`src/rtl/wdg_win_core_if.sv`:
```
// Register-file side of the windowed watchdog: config/key/clear strobes in,
// counter, flags and reset request out.
interface wdg_win_core_if #(
  parameter int unsigned CNT_WIDTH  = 32,
  parameter int unsigned PSCR_WIDTH = 20
);
  logic                  cfg_we_i;
  logic                  cfg_en_i;
  logic [PSCR_WIDTH-1:0] cfg_pscr_i;
  logic [CNT_WIDTH-1:0]  cfg_cmp_i;
  logic [CNT_WIDTH-1:0]  cfg_win_i;
  logic [CNT_WIDTH-1:0]  cfg_ew_i;
  logic                  key_we_i;
  logic [31:0]           key_i;
  logic [2:0]            flag_clr_i;
  logic [CNT_WIDTH-1:0]  cnt_o;
  logic                  ovif_o;
  logic                  ewif_o;
  logic                  werr_o;
  logic                  irq_o;
  logic                  locked_o;
  logic                  rst_o;
  logic [1:0]            state_o;

  modport master (
    output cfg_we_i, cfg_en_i, cfg_pscr_i, cfg_cmp_i, cfg_win_i, cfg_ew_i,
           key_we_i, key_i, flag_clr_i,
    input  cnt_o, ovif_o, ewif_o, werr_o, irq_o, locked_o, rst_o, state_o
  );

  modport slave (
    input  cfg_we_i, cfg_en_i, cfg_pscr_i, cfg_cmp_i, cfg_win_i, cfg_ew_i,
           key_we_i, key_i, flag_clr_i,
    output cnt_o, ovif_o, ewif_o, werr_o, irq_o, locked_o, rst_o, state_o
  );
endinterface

```
`src/rtl/wdg_win_core.sv`:
```
// Windowed watchdog: prescaled counter with refresh window, early warning,
// key-protected configuration lock and a stretched reset pulse.
module wdg_win_core #(
  parameter int unsigned CNT_WIDTH  = 32,
  parameter int unsigned PSCR_WIDTH = 20,
  parameter logic [31:0] FEED_KEY   = 32'h5A5A_A5A5,
  parameter logic [31:0] UNLOCK_KEY = 32'h1ACC_E551,
  parameter int unsigned RST_LEN    = 16,
  parameter bit          STRICT_KEY = 1'b1
) (
  input  logic           clk_i,
  input  logic           rst_i,
  wdg_win_core_if.slave  bus
);

  localparam int unsigned PLEN_W = (RST_LEN > 1) ? $clog2(RST_LEN) : 1;
  localparam logic [PLEN_W-1:0]     PLEN_LAST = PLEN_W'(RST_LEN - 1);
  localparam logic [CNT_WIDTH-1:0]  CNT_MAX   = '1;
  localparam logic [PSCR_WIDTH-1:0] PSCR_RST  = PSCR_WIDTH'(2);

  typedef enum logic [1:0] {
    IDLE = 2'd0,
    RUN  = 2'd1,
    RST  = 2'd2
  } state_t;

  state_t                state_q, state_d;
  logic                  en_q, en_d;
  logic [PSCR_WIDTH-1:0] pscr_q, pscr_d;
  logic [PSCR_WIDTH-1:0] pscr_act_q, pscr_act_d;
  logic [CNT_WIDTH-1:0]  cmp_q, cmp_d;
  logic [CNT_WIDTH-1:0]  win_q, win_d;
  logic [CNT_WIDTH-1:0]  ew_q, ew_d;
  logic [PSCR_WIDTH-1:0] psc_q, psc_d;
  logic [CNT_WIDTH-1:0]  cnt_q, cnt_d;
  logic                  ovif_q, ovif_d;
  logic                  ewif_q, ewif_d;
  logic                  werr_q, werr_d;
  logic                  unlock_q, unlock_d;
  logic                  locked_q, locked_d;
  logic                  rst_q, rst_d;
  logic [PLEN_W-1:0]     pcnt_q, pcnt_d;

  logic                  ov_set, ew_set, werr_set;
  logic [PSCR_WIDTH-1:0] psc_last;
  logic                  tick, timeout, ew_hit;
  logic                  key_feed, key_unl, key_bad, win_ok, cfg_acc;

  // Divider below 2 is treated as 2; the active divider only changes on a wrap.
  assign psc_last = (pscr_act_q < PSCR_RST) ? PSCR_WIDTH'(1) : pscr_act_q - PSCR_WIDTH'(1);
  assign tick     = (state_q == RUN) && (psc_q == psc_last);
  assign timeout  = tick && ((cmp_q == '0) || (cnt_q == cmp_q - CNT_WIDTH'(1)));
  assign ew_hit   = tick && (ew_q != '0) && (cnt_q == ew_q - CNT_WIDTH'(1));

  assign key_feed = bus.key_we_i && (bus.key_i == FEED_KEY);
  assign key_unl  = bus.key_we_i && (bus.key_i == UNLOCK_KEY) && !key_feed;
  assign key_bad  = bus.key_we_i && STRICT_KEY && (bus.key_i != FEED_KEY)
                    && (bus.key_i != UNLOCK_KEY);
  assign win_ok   = (cnt_q >= win_q);
  assign cfg_acc  = bus.cfg_we_i && ((state_q == IDLE) || ((state_q == RUN) && unlock_q));

  always_ff @(posedge clk_i) begin
    if (rst_i) begin
      state_q    <= IDLE;
      en_q       <= 1'b0;
      pscr_q     <= PSCR_RST;
      pscr_act_q <= PSCR_RST;
      cmp_q      <= '0;
      win_q      <= '0;
      ew_q       <= '0;
      psc_q      <= '0;
      cnt_q      <= '0;
      ovif_q     <= 1'b0;
      ewif_q     <= 1'b0;
      werr_q     <= 1'b0;
      unlock_q   <= 1'b0;
      locked_q   <= 1'b0;
      rst_q      <= 1'b0;
      pcnt_q     <= '0;
    end else begin
      state_q    <= state_d;
      en_q       <= en_d;
      pscr_q     <= pscr_d;
      pscr_act_q <= pscr_act_d;
      cmp_q      <= cmp_d;
      win_q      <= win_d;
      ew_q       <= ew_d;
      psc_q      <= psc_d;
      cnt_q      <= cnt_d;
      ovif_q     <= ovif_d;
      ewif_q     <= ewif_d;
      werr_q     <= werr_d;
      unlock_q   <= unlock_d;
      locked_q   <= locked_d;
      rst_q      <= rst_d;
      pcnt_q     <= pcnt_d;
    end
  end

  always_comb begin
    state_d    = state_q;
    en_d       = en_q;
    pscr_d     = pscr_q;
    pscr_act_d = pscr_act_q;
    cmp_d      = cmp_q;
    win_d      = win_q;
    ew_d       = ew_q;
    psc_d      = psc_q;
    cnt_d      = cnt_q;
    unlock_d   = unlock_q;
    pcnt_d     = pcnt_q;
    ov_set     = 1'b0;
    ew_set     = 1'b0;
    werr_set   = 1'b0;

    if (cfg_acc) begin
      en_d     = bus.cfg_en_i;
      pscr_d   = bus.cfg_pscr_i;
      cmp_d    = bus.cfg_cmp_i;
      win_d    = bus.cfg_win_i;
      ew_d     = bus.cfg_ew_i;
      unlock_d = 1'b0;
    end

    unique case (state_q)
      IDLE: begin
        cnt_d      = '0;
        psc_d      = '0;
        pscr_act_d = pscr_q;
        if (en_q) state_d = RUN;
      end
      RUN: begin
        if (!en_q) begin
          state_d  = IDLE;
          cnt_d    = '0;
          psc_d    = '0;
          unlock_d = 1'b0;
        end else begin
          psc_d = tick ? '0 : psc_q + PSCR_WIDTH'(1);
          if (tick) pscr_act_d = pscr_q;
          if (tick && (cnt_q != CNT_MAX)) cnt_d = cnt_q + CNT_WIDTH'(1);
          // A valid feed supersedes everything the tick would have done.
          if (key_feed && win_ok) begin
            cnt_d    = '0;
            psc_d    = '0;
            unlock_d = 1'b0;
          end else begin
            ew_set   = ew_hit;
            ov_set   = timeout;
            werr_set = (key_feed && !win_ok) || key_bad;
            if (key_unl) unlock_d = 1'b1;
            if (ov_set || werr_set) begin
              state_d  = RST;
              cnt_d    = '0;
              psc_d    = '0;
              unlock_d = 1'b0;
              pcnt_d   = '0;
            end
          end
        end
      end
      RST: begin
        cnt_d      = '0;
        psc_d      = '0;
        pscr_act_d = pscr_q;
        if (pcnt_q == PLEN_LAST) begin
          state_d = en_q ? RUN : IDLE;
          pcnt_d  = '0;
        end else begin
          pcnt_d = pcnt_q + PLEN_W'(1);
        end
      end
      default: begin
        state_d = IDLE;
        cnt_d   = '0;
        psc_d   = '0;
      end
    endcase

    // Set wins over a concurrent write-1-clear.
    ovif_d   = (ovif_q & ~bus.flag_clr_i[0]) | ov_set;
    ewif_d   = (ewif_q & ~bus.flag_clr_i[1]) | ew_set;
    werr_d   = (werr_q & ~bus.flag_clr_i[2]) | werr_set;
    rst_d    = (state_d == RST);
    locked_d = (state_d == RUN) && !unlock_d;
  end

  assign bus.cnt_o    = cnt_q;
  assign bus.ovif_o   = ovif_q;
  assign bus.ewif_o   = ewif_q;
  assign bus.werr_o   = werr_q;
  assign bus.irq_o    = ewif_q;
  assign bus.locked_o = locked_q;
  assign bus.rst_o    = rst_q;
  assign bus.state_o  = state_q;

endmodule

```
`src/flat_wrapper.sv`:
```
// flat-port wrapper written by rule: the top's interface ports become plain ports
module wdg_win_core_flat 
#(
  parameter int unsigned CNT_WIDTH  = 32,
  parameter int unsigned PSCR_WIDTH = 20,
  parameter logic [31:0] FEED_KEY   = 32'h5A5A_A5A5,
  parameter logic [31:0] UNLOCK_KEY = 32'h1ACC_E551,
  parameter int unsigned RST_LEN    = 16,
  parameter bit          STRICT_KEY = 1'b1
)
  (clk_i, rst_i, bus_cfg_we_i, bus_cfg_en_i, bus_cfg_pscr_i, bus_cfg_cmp_i, bus_cfg_win_i, bus_cfg_ew_i, bus_key_we_i, bus_key_i, bus_flag_clr_i, bus_cnt_o, bus_ovif_o, bus_ewif_o, bus_werr_o, bus_irq_o, bus_locked_o, bus_rst_o, bus_state_o);
  wdg_win_core_if #(.CNT_WIDTH(CNT_WIDTH), .PSCR_WIDTH(PSCR_WIDTH)) bus_i ();
  input  logic clk_i;
  input  logic rst_i;
  input wire logic [$bits(bus_i.cfg_we_i)-1:0] bus_cfg_we_i;
  input wire logic [$bits(bus_i.cfg_en_i)-1:0] bus_cfg_en_i;
  input wire logic [$bits(bus_i.cfg_pscr_i)-1:0] bus_cfg_pscr_i;
  input wire logic [$bits(bus_i.cfg_cmp_i)-1:0] bus_cfg_cmp_i;
  input wire logic [$bits(bus_i.cfg_win_i)-1:0] bus_cfg_win_i;
  input wire logic [$bits(bus_i.cfg_ew_i)-1:0] bus_cfg_ew_i;
  input wire logic [$bits(bus_i.key_we_i)-1:0] bus_key_we_i;
  input wire logic [$bits(bus_i.key_i)-1:0] bus_key_i;
  input wire logic [$bits(bus_i.flag_clr_i)-1:0] bus_flag_clr_i;
  output wire logic [$bits(bus_i.cnt_o)-1:0] bus_cnt_o;
  output wire logic [$bits(bus_i.ovif_o)-1:0] bus_ovif_o;
  output wire logic [$bits(bus_i.ewif_o)-1:0] bus_ewif_o;
  output wire logic [$bits(bus_i.werr_o)-1:0] bus_werr_o;
  output wire logic [$bits(bus_i.irq_o)-1:0] bus_irq_o;
  output wire logic [$bits(bus_i.locked_o)-1:0] bus_locked_o;
  output wire logic [$bits(bus_i.rst_o)-1:0] bus_rst_o;
  output wire logic [$bits(bus_i.state_o)-1:0] bus_state_o;
  assign bus_i.cfg_we_i = bus_cfg_we_i;
  assign bus_i.cfg_en_i = bus_cfg_en_i;
  assign bus_i.cfg_pscr_i = bus_cfg_pscr_i;
  assign bus_i.cfg_cmp_i = bus_cfg_cmp_i;
  assign bus_i.cfg_win_i = bus_cfg_win_i;
  assign bus_i.cfg_ew_i = bus_cfg_ew_i;
  assign bus_i.key_we_i = bus_key_we_i;
  assign bus_i.key_i = bus_key_i;
  assign bus_i.flag_clr_i = bus_flag_clr_i;
  assign bus_cnt_o = bus_i.cnt_o;
  assign bus_ovif_o = bus_i.ovif_o;
  assign bus_ewif_o = bus_i.ewif_o;
  assign bus_werr_o = bus_i.werr_o;
  assign bus_irq_o = bus_i.irq_o;
  assign bus_locked_o = bus_i.locked_o;
  assign bus_rst_o = bus_i.rst_o;
  assign bus_state_o = bus_i.state_o;
  wdg_win_core #(.CNT_WIDTH(CNT_WIDTH), .PSCR_WIDTH(PSCR_WIDTH), .FEED_KEY(FEED_KEY), .UNLOCK_KEY(UNLOCK_KEY), .RST_LEN(RST_LEN), .STRICT_KEY(STRICT_KEY)) u_core (.clk_i(clk_i), .rst_i(rst_i), .bus(bus_i));
endmodule
```
`config.mk`:
```
export PLATFORM = ihp-sg13g2
export DESIGN_NAME = wdg_win_core_flat
export DESIGN_NICKNAME = d
export VERILOG_FILES = /design/src/rtl/wdg_win_core_if.sv /design/src/rtl/wdg_win_core.sv /design/src/flat_wrapper.sv
export SDC_FILE = /design/constraint.sdc
export NUM_CORES = 1
export LEC_CHECK = 0
export BUFFER_PORTS_ARGS = -buffer_cell sg13g2_buf_2
export CORE_MARGIN = 20
export CORE_UTILIZATION = 47
export CTS_CLUSTER_SIZE = 6
export DETAILED_ROUTE_END_ITERATION = 7
export PLACE_DENSITY = 0.7
export SLEW_MARGIN = 30
export SYNTH_ARGS = -nofsm -noshare
export SYNTH_HDL_FRONTEND = slang
export SYNTH_SLANG_ARGS = --single-unit
export TNS_END_PERCENT = 30
```
`constraint.sdc`:
```
create_clock -name clk_i -period 3.11 [get_ports clk_i]
set_input_delay 0.622 -clock clk_i [delete_from_list [all_inputs] [get_ports clk_i]]
set_output_delay 0.622 -clock clk_i [all_outputs]
set_load 0.005 [all_outputs]
```
# ---- Yosys cells after proc, flatten, opt, wreduce, memory -nomap -nowiden
# Index checks and enable logic that the tools add are counted.
dict set report word_totals {
  latchBits 0
  ramBits 0
  reg_bits 201
  wordCells 115
  romBits 0
  mem_count 0
  output_inout_bits 40
}
dict set report classes {
  muxes 31
  div 0
  shifts 0
  add_sub_neg 6
  eq_ne 17
  n_mul 0
  magnitude_cmp 2
  bitwise_logic 11
  reduce_logical 32
}
# op count
set op_table {}
lappend op_table {{$eq 32x32->1} 2}
lappend op_table {{$sub 32x1->32 const B} 2}
lappend op_table {{$mux 20} 3}
lappend op_table {{$pmux 20 s2} 1}
lappend op_table {{$add 32x1->32 const B} 1}
lappend op_table {{$eq 32x29->1 const B} 1}
lappend op_table {{$eq 32x31->1 const B} 1}
lappend op_table {{$ge 32x32->1} 1}
lappend op_table {{$logic_not 32->1} 1}
lappend op_table {{$ne 32x29->1 const B} 1}
lappend op_table {{$ne 32x31->1 const B} 1}
lappend op_table {{$ne 32x32->1 const B} 1}
lappend op_table {{$reduce_bool 32->1} 1}
lappend op_table {{$add 20x1->20 const B} 1}
lappend op_table {{$eq 20x20->1} 1}
lappend op_table {{$lt 20x2->1 const B} 1}
lappend op_table {{$sub 20x1->20 const B} 1}
lappend op_table {{$mux 1} 16}
lappend op_table {{$mux 4} 4}
lappend op_table {{$logic_and 1x1->1} 15}
lappend op_table {{$mux 2} 5}
lappend op_table {{$pmux 4 s2} 1}
lappend op_table {{$pmux 2 s3} 1}
lappend op_table {{$reduce_or 6->1} 1}
lappend op_table {{other kinds (17)} 35}

# ---- Logic depth before layout (Yosys ltp)
dict set report logic_depth {
  word_depth 12
  ltp_mapped 18
}

# ---- Worst setup path before layout
# OpenSTA, ideal clock, no wires.
dict set report synth_timing {
  path_type {register to register}
  from {register u_core.pscr_act_q[2]}
  to {register u_core.pscr_act_q[13]}
  required_time_ns 2.993
  path_stages_with_launch 18
  path_slack_ns 0.827
  arrival_ns 2.166
  n_path_buf 7
  cell_sequence {dfrbpq_1 buf_8 nor4_2 buf_2 nand3_1 buf_1 o21ai_1 nor2b_1 mux2_1 or4_1 buf_2 or4_1 buf_4 o21ai_1 buf_8 buf_16 mux2_1 and2_1}
}
dict set report synth_via {
  elab_chain_cells 6
  word_cells_on_any_way 7
}
# item line
set synth_rtl {}
lappend synth_rtl {{start, declared} wdg_win_core.sv:30} ;# logic [PSCR_WIDTH-1:0] pscr_act_q, pscr_act_d;
lappend synth_rtl {{start signal, assigned} wdg_win_core.sv:84} ;# pscr_act_q <= pscr_act_d;
lappend synth_rtl {{$sub 20x1->20 / $lt 20x2->1 (equally long branches)} wdg_win_core.sv:50} ;# assign psc_last = (pscr_act_q < PSCR_RST) ? PSCR_WIDTH'(1) : pscr_act_q - PSCR_WIDTH'(1);
lappend synth_rtl {{$mux 20 (*)} wdg_win_core.sv:50}
lappend synth_rtl {{$eq 20x20->1 (*)} wdg_win_core.sv:51} ;# assign tick = (state_q == RUN) && (psc_q == psc_last);
lappend synth_rtl {{$logic_and 1x1->1 (*)} wdg_win_core.sv:51}
lappend synth_rtl {{$ne 2x1->1 (no line) (*)} -}
lappend synth_rtl {{$reduce_and 3->1 (no line) (*)} -}
# Mark *: on every way between the ends. The rest lies on a longest branch, timed or not.
# A chain may end at the register's enable or synchronous reset.

# ---- Worst setup path after layout
dict set report layout_timing {
  from {register u_core.pscr_act_q[2]}
  to {register u_core.pscr_act_q[17]}
}
# Same word-level chain as after synthesis.

==> key figures <==
Status
  – Outcome: complete, but fails checks
  – Violated checks: max-fanout violations

Layout
  – Diode count: 0
  – Fill cells: 2980
  – Commonest non-fill, non-tap cells in the layout: 314 x nand2_1, 200 x buf_2, 200 x dfrbpq_1, 200 x tiehi, 192 x a21oi_1
  – Layout area overhead: 15.1%
  – Share of layout cells above drive strength 1: 12.7%
  – Layout Nets: 2276
  – Design Area, Final: 0.0285 mm2
  – Most common cell after layout, fill and taps aside: nand2_1
  – Non-filler cells, final: 2126

Timing
  – Final hold violation count: 0
  – Fmax: 352 MHz
  – Total negative setup slack: 0 ps
  – Pins over their fanout limit: 1
  – Final worst path period need: 2840 ps
  – Final Skew: 16.6 ps
  – RSZ-0062 raised after global routing: no
  – Slew @ Worst Pin: 459 ps
  – Slew Viols, Final: 0
  – Rel. slew slack: 81.7%
  – Fin worst setup slack: 268 ps
  – Setup Viol. Count Final: 0
  – Final worst-path cycle share: 91.4%

Place
  – GP Congestion: 0.545
  – DPL Wire Length: 45500 um
  – Placed instance count: 2069
  – Placed cell area: 0.0269 mm2
  – Number of port buffers: 195
  – Worst slack at placement: 315 ps

Routing
  – Vias: 12689
  – # DRC: 0
  – Final wirelength: 55600 um
  – Initial DRC Count: 798
  – Per-cell routed wire length: 26.2 um
  – Antenna Violating Nets Remaining: 0
  – Vias per Instance: 5.97
  – 1st-pass router iterations: 5

Worst setup path
  – CP Data Required Time: 3340 ps
  – RR Startpoint: u_core.pscr_act_q[2]
  – Setup CP Type: reg -> reg
  – Worst Path Arrival: 3080 ps
  – CP Launch Point: u_core.pscr_act_q[2]
  – CP Cell Sequence: nor4_2 -> buf_1 -> and4_1 -> buf_1 -> nand3_1 -> o21ai_1 -> a221oi_1 -> or4_1 -> or4_1 -> o21ai_1 -> buf_8 -> buf_2 -> nand2_1 -> a21oi_1
  – Slowest stage cell, crit path: o21ai_1
  – Critical path buffers and inverters: 4
  – Startpoint type of the worst setup path: flop
  – CP peak stage delay: 400 ps
  – Worst setup EP type: flop
  – Crit-path max FO: 8
  – Top cell family by delay on the critical path: simple AND/OR/NAND/NOR gates

Floorplan
  – Top Ports: 196
  – Core footprint: 0.0519 mm2
  – # rows: 60
  – Initial Utilization: 47.7%
  – Full die area: 0.0726 mm2
  – Die Ht: 270 um
  – # Taps: 0
  – Die W: 270 um

Power
  – Internal: 5.39 mW
  – P_leak: 1590 nW
  – Reg power frac: 55.5%
  – Max IR drop VDD: 5.07 mV
  – Net Switching: 1.22 mW
  – Sw Ratio: 18.4%
  – PD cells: 232 mW/mm2
  – Comb pwr share: 9.0%
  – Clock power share: 35.5%

Synth
  – Post-Syn Area: 0.0248 mm2
  – Synth Area per Inst: 14.1 um2
  – Synthesized flop and latch total: 200
  – Leading area contributor after synthesis: dfrbpq_1
  – Netlist cell types: 35
  – Largest cells by area after synthesis: dfrbpq_1 40%, nand2_1 9.2%, a21oi_1 7.0%, buf_1 4.1%, xnor2_1 3.3%
  – Post-Syn Instances: 1757
  – Top-area cell type share of the netlist area: 39.6%
  – Main synth FF type: dfrbpq_1
  – Sequential fraction of the synthesis area: 39.6%
  – Yosys warns: 1

Run
  – Max_cap viols: 0

Global route
  – Number of global-route vias before repair: 12661
  – GR Overflow Total: 0
  – Tot GR Track Use: 9.97%
  – Initial antenna violation count: 0
  – Pin count of the biggest net entering global routing: 17
  – First-pass GRT wire length: 85800 um

Clock network
  – CTS buffer count: 49
  – Clock latency on the worst-skew pair: 380 ps
  – Post-CTS setup buffers: 0
  – Max clock buf depth: 3
  – Root Buffer Master: buf_8
  – Max H-tree Level: 5
  – Hold buffers post-CTS: 0
  – Clock sink count: 200
  – Post-CTS sizing: 0
  – CTS tree: built
  – Reg clk slew, reported paths: 30 ps

Hold path
  – Hold Path Class: reg -> reg
  – Min-delay src: u_core.pscr_q[17]
sequential cells by signal (all words and copies together), names as in the netlist:
name,cells
u_core.bus.cnt_o,32
u_core.bus.werr_o,1
u_core.pcnt_q,4
u_core.bus.locked_o,1
u_core.unlock_q,1
u_core.bus.ewif_o,1
u_core.cmp_q,32
u_core.bus.ovif_o,1
u_core.pscr_act_q,20
u_core.ew_q,32
u_core.bus.state_o,1
u_core.win_q,32
u_core.psc_q,20
u_core.en_q,1
u_core.pscr_q,20
u_core.bus.rst_o,1
cell usage after synthesis, drive strengths merged (19+ instances only):
master / n
nor3: 56
or4: 20
xor2: 37
nor2b: 47
nor2: 86
xnor2: 57
nand4: 52
nand2b: 44
nand3: 48
inv: 67
dfrbpq: 200
or2: 19
mux2: 37
nand2: 314
buf: 215
and2: 30
nor4: 45
o21ai: 82
or3: 19
a21oi: 192
worst paths after layout:
kind / cells past startpoint / slack, ps / endpoint
setup / recovery: 14 / 270 / u_core.pscr_act_q[17]
hold / removal: 2 / 300 / u_core.pscr_q[17]
setup reg to reg: 14 / 270 / u_core.pscr_act_q[17]
hold reg to reg: 2 / 300 / u_core.pscr_q[17]
stage by stage:
stage | total power [mW] | utilization [%] | hold WS (ps)
floorplan | 4.12 | - | 278
global placement | 4.27 | 51.9 | 290
detailed placement | 4.29 | 51.9 | 298
CTS | 6.63 | 54.9 | 307
global route | 6.82 | 54.9 | 316
finish | 6.61 | 54.9 | 303
power by group through the flow:
stage	clock (mW)	sequential, mW	combinational [mW]
after detailed placement	0	3.70	0.583
after global routing	2.48	3.68	0.661
after global placement	0	3.70	0.569
after floorplan	0	3.65	0.471
final	2.35	3.67	0.594
after CTS	2.38	3.67	0.587
cell type report:
type	instances	area (um2)	area share [%]
repair buffers	328	2780	9.74
inverters	67	365	1.28
clock inverters	8	43.5	0.153
flip-flops and latches	200	9800	34.4
tie cells	200	1450	5.09
clock buffers	49	1500	5.28
multi-input cells	1274	12600	44.1
metal layers:
layer	part of all wire, %	wire [um]	vias up	global-route usage (%)
Metal3	42	23500	416	15.1
Metal4	4.6	2570	8	0.469
Metal1	-	-	6587	-
Metal2	53	29600	5678	25.5
Metal5	0.031	17	-	0
cells by family (layout without fill, tap and decap cells):
kind of cell / Yosys count / count (layout) / synth area share [%]
AOI/OAI and AO/OA: 322 / 322 / 12.5
DFF: 200 / 200 / 39.6
other: 1 / 200 / 0.0293
xor gates and xnor gates: 94 / 94 / 5.51
muxes: 37 / 37 / 2.71
and+or+nand+nor: 821 / 821 / 30.0
buffers and inverters: 282 / 452 / 9.67
worst register-to-register path, stage by stage, from the launching register on:
cell and delay [ps]:
dfrbpq_1 250, nor4_2 230, buf_1 190, and4_1 240, buf_1 150, nand3_1 100
o21ai_1 50, a221oi_1 120, or4_1 280, or4_1 260, o21ai_1 400, buf_8 190
buf_2 100, nand2_1 60, a21oi_1 80
(Power assumes the default switching activity.)
